==> config.mk <==
export PLATFORM = ihp-sg13g2
export DESIGN_NAME = lsu_trigger_ctl
export DESIGN_NICKNAME = d
export VERILOG_FILES = /design/src/rtl/lsu_trigger_ctl_pkg.sv /design/src/rtl/lsu_trigger_ctl_chain.sv /design/src/rtl/lsu_trigger_ctl.sv
export SDC_FILE = /design/constraint.sdc
export NUM_CORES = 1
export LEC_CHECK = 0
export BUFFER_PORTS_ARGS = -buffer_cell sg13g2_buf_2
export CAP_MARGIN = 15
export CORE_AREA = 25 25 88 91
export CTS_BUF_LIST = sg13g2_buf_2 sg13g2_buf_4 sg13g2_buf_8
export DETAILED_ROUTE_END_ITERATION = 6
export DIE_AREA = 0 0 113 116
export MAX_ROUTING_LAYER = Metal4
export PLACE_DENSITY_LB_ADDON = 0.05
export RECOVER_POWER = 100
export SKIP_LAST_GASP = 1
export SLEW_MARGIN = 20
export SYNTH_ARGS = -nofsm -noshare
export SYNTH_HDL_FRONTEND = slang
export SYNTH_SLANG_ARGS = --single-unit
==> constraint.sdc <==
create_clock -name i_clk -period 0.8 [get_ports i_clk]
set_clock_uncertainty 0.05 [all_clocks]
set_input_delay 0.2 -clock i_clk [delete_from_list [all_inputs] [get_ports i_clk]]
set_output_delay 0.2 -clock i_clk [all_outputs]
set_load 0.01 [all_outputs]
==> src/rtl/lsu_trigger_ctl_pkg.sv <==
// ---------------------------------------------------------------------------
// lsu_trigger_ctl_pkg
// Shared types for the LSU trigger sequencing logic.
//   - NUM_TRIG_DEF      : default trigger count (must be even, pairs (0,1),(2,3)...)
//   - trig_action_e     : tdata1.action encoding (DBG = enter debug, EXC = breakpoint)
//   - lsu_trig_state_e  : debug-halt request FSM states
// ---------------------------------------------------------------------------
package lsu_trigger_ctl_pkg;

  localparam int NUM_TRIG_DEF = 4;

  typedef enum logic {
    EXC = 1'b0,
    DBG = 1'b1
  } trig_action_e;

  typedef enum logic {
    ST_IDLE = 1'b0,
    ST_REQ  = 1'b1
  } lsu_trig_state_e;

endpackage

==> src/rtl/lsu_trigger_ctl_chain.sv <==
// ---------------------------------------------------------------------------
// lsu_trigger_chain
// Combinational chained-pair resolution for trigger hits. For each pair
// (2k, 2k+1), when chain[2k] is set both triggers fire only if both hit;
// otherwise each trigger fires on its own hit. Odd chain bits carry no meaning.
// Ports:
//   i_hit   [NUM_TRIG] : per-trigger hit (already enable-qualified)
//   i_chain [NUM_TRIG] : tdata1.chain per trigger (even indices used)
//   o_fire  [NUM_TRIG] : resolved per-trigger fire
// ---------------------------------------------------------------------------
module lsu_trigger_chain
  import lsu_trigger_ctl_pkg::*;
#(
  parameter int NUM_TRIG = NUM_TRIG_DEF
) (
  input  logic [NUM_TRIG-1:0] i_hit,
  input  logic [NUM_TRIG-1:0] i_chain,
  output logic [NUM_TRIG-1:0] o_fire
);

  localparam int NUM_PAIR = NUM_TRIG / 2;

  logic [NUM_PAIR-1:0] w_pair_both;
  logic [NUM_PAIR-1:0] w_chain_odd;
  logic                w_unused_chain_odd;

  genvar gi;
  generate
    for (gi = 0; gi < NUM_PAIR; gi++) begin : g_pair
      assign w_pair_both[gi]  = i_hit[2*gi] & i_hit[2*gi+1];
      assign o_fire[2*gi]     = i_chain[2*gi] ? w_pair_both[gi] : i_hit[2*gi];
      assign o_fire[2*gi+1]   = i_chain[2*gi] ? w_pair_both[gi] : i_hit[2*gi+1];
      assign w_chain_odd[gi]  = i_chain[2*gi+1];
    end
  endgenerate

  // Odd chain bits are architecturally ignored here.
  assign w_unused_chain_odd = ^w_chain_odd;

endmodule

==> src/rtl/lsu_trigger_ctl.sv <==
// ---------------------------------------------------------------------------
// lsu_trigger_ctl
// Turns raw DC3 LSU trigger matches into architectural trigger events:
// stages them through DC4/DC5, resolves chained pairs, drops flushed
// accesses, keeps sticky hit bits, and raises either a held debug-halt
// request (handshaked with the debug unit) or a one-cycle breakpoint pulse.
// Ports:
//   i_clk, i_rst                 : clock, asynchronous active-high reset
//   i_lsu_trigger_match_dc3      : raw per-trigger match in DC3
//   i_trig_chain/action/enable   : per-trigger tdata1 configuration
//   i_lsu_flush_dc4/dc5          : kill the access currently in DC4/DC5
//   i_dbg_halt_ack               : debug unit accepted the halt request
//   i_hit_clr                    : write-1-to-clear for sticky hit bits
//   o_lsu_trigger_fire_dc5       : fired triggers for the DC5 access
//   o_lsu_trigger_exc_dc5        : one-cycle breakpoint exception request
//   o_lsu_dbg_halt_req           : held debug-halt request
//   o_trig_hit_sticky            : tdata1.hit status
// ---------------------------------------------------------------------------
module lsu_trigger_ctl
  import lsu_trigger_ctl_pkg::*;
#(
  parameter int NUM_TRIG = NUM_TRIG_DEF
) (
  input  logic                i_clk,
  input  logic                i_rst,
  input  logic [NUM_TRIG-1:0] i_lsu_trigger_match_dc3,
  input  logic [NUM_TRIG-1:0] i_trig_chain,
  input  logic [NUM_TRIG-1:0] i_trig_action,
  input  logic [NUM_TRIG-1:0] i_trig_enable,
  input  logic                i_lsu_flush_dc4,
  input  logic                i_lsu_flush_dc5,
  input  logic                i_dbg_halt_ack,
  input  logic [NUM_TRIG-1:0] i_hit_clr,
  output logic [NUM_TRIG-1:0] o_lsu_trigger_fire_dc5,
  output logic                o_lsu_trigger_exc_dc5,
  output logic                o_lsu_dbg_halt_req,
  output logic [NUM_TRIG-1:0] o_trig_hit_sticky
);

  logic [NUM_TRIG-1:0] r_hit4;
  logic [NUM_TRIG-1:0] r_fire5;
  logic [NUM_TRIG-1:0] r_sticky;
  lsu_trig_state_e     r_state;
  lsu_trig_state_e     w_state_next;

  logic [NUM_TRIG-1:0] w_fire4;
  logic [NUM_TRIG-1:0] w_fire_dc5;
  logic [NUM_TRIG-1:0] w_is_dbg;
  logic                w_dbg_fire;
  logic                w_exc_any;

  lsu_trigger_chain #(
    .NUM_TRIG (NUM_TRIG)
  ) u_chain (
    .i_hit   (r_hit4),
    .i_chain (i_trig_chain),
    .o_fire  (w_fire4)
  );

  genvar gi;
  generate
    for (gi = 0; gi < NUM_TRIG; gi++) begin : g_action
      assign w_is_dbg[gi] = (trig_action_e'(i_trig_action[gi]) == DBG);
    end
  endgenerate

  assign w_fire_dc5 = r_fire5 & ~{NUM_TRIG{i_lsu_flush_dc5}};
  assign w_dbg_fire = |(w_fire_dc5 & w_is_dbg);
  assign w_exc_any  = |(w_fire_dc5 & ~w_is_dbg);

  // The DC4 flush kills the access that is sitting in DC4 this cycle, so it
  // gates the DC4->DC5 transfer; the access arriving from DC3 is unaffected.
  always_ff @(posedge i_clk or posedge i_rst) begin
    if (i_rst) begin
      r_hit4   <= '0;
      r_fire5  <= '0;
      r_sticky <= '0;
      r_state  <= ST_IDLE;
    end else begin
      r_hit4   <= i_lsu_trigger_match_dc3 & i_trig_enable;
      r_fire5  <= i_lsu_flush_dc4 ? '0 : w_fire4;
      // Set dominates a simultaneous clear.
      r_sticky <= (r_sticky & ~i_hit_clr) | w_fire_dc5;
      r_state  <= w_state_next;
    end
  end

  // Fires seen while a request is outstanding only land in the sticky bits.
  always_comb begin
    w_state_next          = r_state;
    o_lsu_dbg_halt_req    = 1'b0;
    o_lsu_trigger_exc_dc5 = 1'b0;
    case (r_state)
      ST_IDLE: begin
        o_lsu_trigger_exc_dc5 = w_exc_any & ~w_dbg_fire;
        if (w_dbg_fire) begin
          w_state_next = ST_REQ;
        end
      end
      ST_REQ: begin
        o_lsu_dbg_halt_req = 1'b1;
        if (i_dbg_halt_ack) begin
          w_state_next = ST_IDLE;
        end
      end
      default: w_state_next = ST_IDLE;
    endcase
  end

  assign o_lsu_trigger_fire_dc5 = w_fire_dc5;
  assign o_trig_hit_sticky      = r_sticky;

endmodule

==> flow_metrics.py, run 1 <==
metrics = {
    "drt": {
        "finalWirelength_um": 2330,
        "wl_per_cell_um": 24.5,
        "vias_per_cell": 4.64,
        "dr.pass1.iters": 2,
        "first_iter_violations": 17,
        "drtAntennaViolNets": 0,
        "vias": 441,
        "drc": 0,
    },
    "sta": {
        "fin_crit_sh": 1.31,
        "hold_viol_final": 0,
        "layout_setup_ws_ns": -0.246,
        "slew_viol_final": 0,
        "worst_pin_slew_ns": 0.223,
        "min_period_ns": 1.05,
        "fin_setup_tns_ns": -0.661,
        "rsz0062_at_grt": "true",
        "setup_violations": 5,
        "clock.fmax_mhz": 956,
        "max_slew_margin": 0.911,
        "drv_fanout": 0,
    },
    "global_routing": {
        "grt_usage": 0.0356,
        "grt_pass1_wl_um": 3480,
        "grt_max_degree": 9,
        "grt_pass1_vias": 508,
        "antenna_found_initial": 0,
        "grt_overflow_total": 0,
    },
    "power_and_ir_drop": {
        "power.density_mw_per_mm2": 891,
        "p_leak_nw": 166,
        "finalPower_w": 0.00123,
        "peakVddDrop_mv": 6.71,
    },
    "floorplanning": {
        "die_w_um": 113,
        "nWellTaps": 0,
        "core-area_mm2": 0.00401,
        "rows": 17,
        "die_h_um": 116,
        "die_area_mm2": 0.0131,
        "initial_utilization": 0.248,
        "boundaryPins": 35,
    },
    "critical_path": {
        "crit_family": "simple AND/OR/NAND/NOR gates",
        "worst-path-buf-inv": 1,
        "critPathLaunch": "r_fire5[0]",
        "cpPeakStageDelay_ns": 0.21,
        "worst_setup_path_start_kind": "register",
        "worstPathArrival_ns": 0.80,
        "worstPathCellList": "a22oi_1, nand2_2, nor4_2, buf_2",
        "critPathRequiredTime_ns": 0.55,
        "r2r-start": "r_fire5[1]",
        "crit_type": "reg2out",
        "crit_slowest_cell": "dfrbpq_2",
        "path_max_fanout": 3,
        "end_kind": "output port",
    },
    "logic_synthesis": {
        "synth_compound_area_frac": 0.0528,
        "ys_warn_count": 1,
        "syn-mean-instance-area_um2": 19.9,
        "netlist_area_um2": 994,
        "synth_comb_area_leader": "simple AND/OR/NAND/NOR gates",
        "ys_seq_area_frac": 0.641,
        "synthMuxAreaShare": 0,
        "ys_seq_elements": 13,
        "synth_cell_types": 12,
        "yosysTopAreaCellShare": 0.641,
        "yosys.area_share.simple": 0.290,
        "netlist_instances": 50,
        "syn_nets": 75,
        "yosysTopAreaCell": "dfrbpq_1",
        "synth_xor_area_frac": 0,
        "synth_area_leaders": "dfrbpq_1, nand2b_1, nor2b_1, nor4_2, and2_1",
    },
    "clock_tree": {
        "clk_pin_slew_worst_paths_ns": 0.07,
        "clockBufferDepth": 2,
        "cts_tree": "done",
        "clock_sinks": 13,
        "cts_hold_buf": 0,
        "numCtsBuffers": 3,
        "cts_max_level": 1,
        "root_buffer": "buf_2",
        "clk_latency_ns": 0.17,
    },
    "final_layout": {
        "nets": 121,
        "regArea_um2": 639,
        "syn_to_final_growth_pct": 39.2,
        "multi_input_area_um2": 345,
        "drive_gt1_frac": 0.400,
        "nFillCells": 287,
        "layoutNonFillerInstCount": 95,
        "n_antenna_cell": 0,
    },
    "placement": {
        "dp.cells": 89,
        "globalplace.congestion": 0.646,
        "dp_slack_ns": -0.150,
        "portBuffers": 32,
        "dpl.hpwl_um": 2040,
    },
    "min_path": {
        "hold_class": "in2reg",
        "worstHoldStart": "i_lsu_flush_dc4",
    },
    "flow_run": {
        "drv_cap": 0,
    },
    "status": {
        "status": "finished with violations",
        "violations": "setup timing",
    },
}
==> logic make-up (layout without fill, tap and decap cells) <==
group / count (synthesis) / count (layout)
simple gates: 29 / 29
flops: 13 / 13
buf+inv: 3 / 48
compound gates: 5 / 5
==> Yosys cell counts <==
cell / n
dfrbpq_1: 13
nand2b_1: 10
nor2b_1: 9
and2_1: 4
inv_1: 3
a21oi_1: 2
a22oi_1: 2
nor3_1: 2
nor4_2: 2
a21o_1: 1
nand2_2: 1
nor2_1: 1
==> stage by stage <==
stage	area (um2)	utilization	hold WS [ns]
CTS	1410	0.352	0.0969
detailed placement	1340	0.333	0.213
finish	1380	0.345	0.112
floorplan	994	-	0.203
global placement	1340	0.333	0.210
global route	1380	0.345	0.0920
==> state kept, by name, indices dropped and copies added (netlist names) <==
register and cells:
o_trig_hit_sticky 4, r_fire5 4, r_hit4 4, r_state 1
==> repair_timing <==
action | CTS | global route
gates resized for setup | 5 | 3
pin swaps | 0 | 1
endpoints found under the setup margin | 5 | 7
setup buffers | 5 | 1
==> placed cells by master (no fill, tap or decap), drive strengths merged <==
cell type	count
nor2b	9
a21oi	2
a21o	1
and2	4
nand2b	10
dfrbpq	13
nor4	2
buf	44
nor2	1
nand2	1
a22oi	2
nor3	2
inv	4
==> report_power, final <==
group | total, W | internal, W | switching [W]
clock | 0.000209 | 0.0000792 | 0.000129
combinational | 0.000113 | 0.0000677 | 0.0000452
sequential | 0.000912 | 0.000904 | 0.00000862
total | 0.00123 | 0.00105 | 0.000183
==> final cells by class <==
cell class	instances	share of cell area
flip-flops and latches	13	0.461
repair buffers	41	0.254
multi-input cells	34	0.249
clock buffers	3	0.0197
clock inverters	1	0.00393
inverters	3	0.0118
==> layer usage <==
layer / share of wire / global-route usage / wire length (um)
Metal2: 0.41 / 0.0492 / 964
Metal3: 0.59 / 0.0532 / 1370
Metal4: 0 / 0 / 0
Metal5: 0 / - / 0
==> path summary, 6_finish.rpt <==
check                                             end  slack [ns]  cells past startpoint
worst max-delay path            o_lsu_trigger_exc_dc5       -0.25                      4
worst min-delay path                       r_fire5[3]        0.11                      2
worst max register to register   o_trig_hit_sticky[1]        0.09                      4
worst min register to register             r_fire5[1]        0.23                      2
max in group asynchronous                  r_fire5[3]        0.25                      3
min in group asynchronous                  r_fire5[0]        0.35                      3
No activity file was read; power rests on OpenSTA's default activity.
==> inputs of run 2 (changes only) <==
SKIP_CTS_REPAIR_TIMING = 1   (was not set)
==> flow_metrics.py, run 2 (same netlist as run 1, synthesis figures left out) <==
metrics = {
    "status": {
        "status": "finished with violations",
        "violations": "setup timing",
    },
    "sta": {
        "clock.fmax_mhz": 953,
        "setup_violations": 5,
        "rsz0062_at_grt": "true",
        "min_period_ns": 1.05,
        "slew_viol_final": 0,
        "layout_setup_ws_ns": -0.249,
        "drv_fanout": 0,
        "max_slew_margin": 0.911,
        "fin_crit_sh": 1.31,
        "hold_viol_final": 0,
        "worst_pin_slew_ns": 0.223,
    },
    "final_layout": {
        "drive_gt1_frac": 0.394,
        "layout_commonest_cell": "buf_2",
        "stdcell_area_mm2": 0.00138,
        "nets": 120,
        "final_cell_mix": "buf_2, dfrbpq_1, buf_1",
        "syn_to_final_growth_pct": 38.3,
        "n_antenna_cell": 0,
    },
    "global_routing": {
        "grt_pass1_vias": 496,
        "grt_pass1_wl_um": 3430,
        "grt_max_degree": 9,
        "grt_overflow_total": 0,
        "grt_usage": 0.0352,
        "antenna_found_initial": 0,
    },
    "critical_path": {
        "end_kind": "output port",
        "r2r_cells": 4,
        "critPathRequiredTime_ns": 0.55,
        "path_max_fanout": 3,
        "worstPathArrival_ns": 0.80,
        "crit_type": "reg2out",
        "r2r_slack_ns": 0.09,
        "r2r_end": "r_state",
        "worst_setup_path_start_kind": "register",
        "r2r-start": "r_fire5[0]",
    },
    "placement": {
        "portBuffers": 32,
        "dpl.hpwl_um": 2040,
        "dp_slack_ns": -0.150,
        "dpl_cell_area_mm2": 0.00134,
        "globalplace.congestion": 0.646,
    },
    "min_path": {
        "hold_class": "in2reg",
        "hold_end": "r_fire5[3]",
        "worstHoldStart": "i_lsu_flush_dc4",
        "min_path_cells": 2,
    },
    "drt": {
        "dr.pass1.iters": 4,
        "vias": 439,
        "wl_per_cell_um": 24.6,
        "first_iter_violations": 18,
        "vias_per_cell": 4.67,
        "drc": 0,
        "drtAntennaViolNets": 0,
        "finalWirelength_um": 2320,
    },
    "floorplanning": {
        "rows": 17,
        "die_area_mm2": 0.0131,
        "die_w_um": 113,
        "initial_utilization": 0.248,
        "die_h_um": 116,
        "core-area_mm2": 0.00401,
        "boundaryPins": 35,
        "nWellTaps": 0,
    },
    "clock_tree": {
        "root_buffer": "buf_2",
        "cts_max_level": 1,
        "cts_tree": "done",
        "numCtsBuffers": 3,
        "clk_pin_slew_worst_paths_ns": 0.07,
        "clk_latency_ns": 0.17,
        "clock_sinks": 13,
        "clockBufferDepth": 2,
    },
    "power_and_ir_drop": {
        "peakVddDrop_mv": 9.96,
        "p_leak_nw": 167,
        "power.density_mw_per_mm2": 897,
        "finalPower_w": 0.00123,
    },
    "flow_run": {
        "drv_cap": 0,
    },
}
==> run 2: cell count changes in the layout (fill, tap and decap cells not counted) <==
| cell | change |
|---|---|
| buf_2 | -1 |
==> run 2: per-layer routing <==
layer	up-vias	GRT usage	wire length, um
Metal5	-	-	0
Metal4	0	0	0
Metal3	0	0.0529	1370
Metal2	179	0.0482	949
Metal1	260	-	-
==> run 2: stage by stage <==
step / hold WS [ns] / utilization / std cells / setup TNS [ns]
detailed placement: 0.213 / 0.333 / 89 / -0.150
finish: 0.112 / 0.343 / 94 / -0.672
global placement: 0.210 / 0.333 / 89 / -0.131
floorplan: 0.203 / - / 50 / 0
CTS: 0.0969 / 0.342 / 93 / -0.857
global route: 0.0920 / 0.343 / 94 / -1.07
==> run 2: worst max-delay path: stages (launching register included) <==
cell and delay (ns):
dfrbpq_2 0.21, a22oi_1 0.10, nand2_2 0.08, nor4_2 0.13, buf_2 0.12
==> run 2: where the power goes <==
group	internal (W)	switching, W
Combinational	0.0000673	0.0000455
Sequential	0.000904	0.00000871
Clock	0.0000792	0.000129
Total	0.00105	0.000184
==> run 2: final cells by class <==
cell class,count,area (um2)
sequential,13,639
timing repair buffer,40,343
multi-input combinational,34,345
inverter,3,16.3
clock inverter,1,5.44
clock buffer,3,27.2
fill,283,2630
==> run 2: worst max-delay path by stage <==
stage | cells after the start | start | endpoint | slack [ns]
3_3_place_gp | 5 | i_trig_action[0] | o_lsu_trigger_exc_dc5 | -0.13
5_1_grt | 4 | r_fire5[0] | o_lsu_trigger_exc_dc5 | -0.32
6_report | 4 | r_fire5[0] | o_lsu_trigger_exc_dc5 | -0.25
3_5_place_dp | 5 | i_trig_action[3] | o_lsu_trigger_exc_dc5 | -0.15
4_1_cts | 4 | r_fire5[0] | o_lsu_trigger_exc_dc5 | -0.28
2_1_floorplan | 3 | i_trig_action[3] | o_lsu_trigger_exc_dc5 | 0.04
==> inputs of run 3 (changes only) <==
CORE_AREA = 35 35 98 101   (was 25 25 88 91)
DIE_AREA = 0 0 133 136   (was 0 0 113 116)
SKIP_CTS_REPAIR_TIMING = not set   (was 1)
==> flow_metrics.py, run 3 (same netlist as run 1, synthesis figures left out) <==
metrics = {
    "status": {
        "status": "finished with violations",
        "violations": "setup timing",
    },
    "drt": {
        "vias_per_cell": 4.38,
        "wl_per_cell_um": 25.8,
        "drc": 0,
        "dr.pass1.iters": 3,
        "first_iter_violations": 4,
        "route.metal3.wl_um": 1730,
        "metal2Wirelength_um": 924,
        "drtAntennaViolNets": 0,
        "vias": 451,
        "metal4_wirelength_um": 0,
        "finalWirelength_um": 2660,
    },
    "placement": {
        "portBuffers": 32,
        "globalplace.congestion": 0.619,
        "dp.cells": 92,
        "dpl.hpwl_um": 2340,
    },
    "global_routing": {
        "grt_overflow_total": 0,
        "antenna_found_initial": 0,
        "grt_usage": 0.0283,
        "grt_max_degree": 8,
        "grt_pass1_wl_um": 3680,
        "grt_pass1_vias": 498,
    },
    "final_layout": {
        "nFillCells": 252,
        "nets": 129,
        "syn_to_final_growth_pct": 46.4,
        "layoutNonFillerInstCount": 103,
        "final_cell_mix": "buf_2, buf_1, dfrbpq_1",
        "layout_commonest_cell": "buf_2",
        "post-route-util": 0.383,
        "n_antenna_cell": 0,
        "drive_gt1_frac": 0.408,
    },
    "critical_path": {
        "r2r_slack_ns": 0.05,
        "crit_type": "reg2out",
        "worstSetupEndpoint": "o_lsu_trigger_exc_dc5",
        "cpPeakStageDelay_ns": 0.21,
        "worst-path-buf-inv": 1,
        "r2r_cells": 5,
        "worstPathArrival_ns": 0.75,
        "critPathRequiredTime_ns": 0.55,
        "r2r-start": "r_fire5[0]",
        "path_max_fanout": 3,
        "crit_slowest_cell": "dfrbpq_2",
        "critPathLaunch": "r_fire5[1]",
        "worst_setup_path_start_kind": "register",
        "cp_common_cell": "nor4_2",
        "critical_path_cell_count": 4,
        "worstPathCellList": "nor2b_2, nor4_2, nor4_2, buf_2",
        "r2r_end": "r_state",
        "end_kind": "output port",
        "crit_family": "simple AND/OR/NAND/NOR gates",
    },
    "floorplanning": {
        "die_area_mm2": 0.0181,
        "initial_utilization": 0.261,
        "boundaryPins": 35,
        "die_h_um": 136,
        "nWellTaps": 0,
        "core-area_mm2": 0.00380,
        "rows": 16,
        "die_w_um": 133,
    },
    "clock_tree": {
        "clockBufferDepth": 2,
        "clk_pin_slew_worst_paths_ns": 0.08,
        "root_buffer": "buf_2",
        "cts_tree": "done",
        "clock_sinks": 13,
        "clk_latency_ns": 0.17,
        "cts_hold_buf": 0,
        "cts_max_level": 1,
        "numCtsBuffers": 3,
    },
    "power_and_ir_drop": {
        "peakVddDrop_mv": 4.10,
        "finalPower_w": 0.00125,
        "power.density_mw_per_mm2": 856,
        "p_leak_nw": 152,
    },
    "sta": {
        "worst_pin_slew_ns": 0.136,
        "setup_violations": 5,
        "drv_fanout": 0,
        "holdWs_ns": 0.113,
        "fin_crit_sh": 1.26,
        "fin_setup_tns_ns": -0.636,
        "min_period_ns": 1.00,
        "slew_viol_final": 0,
        "max_slew_margin": 0.946,
        "clock.fmax_mhz": 995,
        "hold_viol_final": 0,
        "rsz0062_at_grt": "true",
        "layout_setup_ws_ns": -0.205,
    },
    "flow_run": {
        "drv_cap": 0,
    },
    "min_path": {
        "hold_class": "in2reg",
    },
}
[run 3: changes by cell type in the layout (fill, tap and decap cells not counted), sizes merged]
cell	previous run	this run
buf	43	52
[run 3: worst reg2reg max path, stage by stage (launching register included)]
cell      delay, ns
dfrbpq_2       0.20
a22oi_1        0.10
nand2_2        0.07
buf_1          0.07
buf_1          0.06
a21o_1         0.10
[run 3: cell type report]
type	instances	area, um2	share of cell area
repair buffers	49	410	0.282
flip-flops and latches	13	640	0.440
clock inverters	1	5.44	0.00374
multi-input cells	34	356	0.244
inverters	3	16.3	0.0112
clock buffers	3	27.2	0.0187
[run 3: routing by layer]
metal   track usage  share of wire
Metal4            0              0
Metal5            -              0
Metal2       0.0307           0.35
Metal3       0.0483           0.65
[run 3: how the worst min path moves through the flow]
stage / start / to / slack [ns] / depth (start not counted)
after CTS: i_lsu_flush_dc4 / r_fire5[3] / 0.11 / 2
after floorplan: r_hit4[1] / r_fire5[1] / 0.20 / 2
after detailed placement: r_hit4[2] / r_fire5[2] / 0.21 / 2
after global routing: i_lsu_trigger_match_dc3[2] / r_hit4[2] / 0.09 / 2
after global placement: r_hit4[2] / r_fire5[2] / 0.21 / 2
final: i_trig_chain[0] / r_fire5[1] / 0.11 / 2
[run 3: timing repair]
| action | CTS | global route |
|---|---|---|
| endpoints found under the setup margin | 5 | 6 |
| gates resized for setup | 6 | 4 |
| setup buffers | 5 | 2 |
| pin swaps | 0 | 2 |
[run 3: metrics by stage]
| step | instance area [um2] | worst slack (ns) |
|---|---|---|
| finish | 1460 | -0.205 |
| global route | 1460 | -0.276 |
| CTS | 1450 | -0.249 |
| detailed placement | 1360 | -0.124 |
| global placement | 1360 | -0.133 |
| floorplan | 994 | 0.0397 |
[run 3: report_power, final]
group / total, W / internal, W / switching [W]
logic: 0.000122 / 0.0000735 / 0.0000482
clock network: 0.000211 / 0.0000792 / 0.000131
registers: 0.000913 / 0.000904 / 0.00000907
total: 0.00125 / 0.00106 / 0.000189
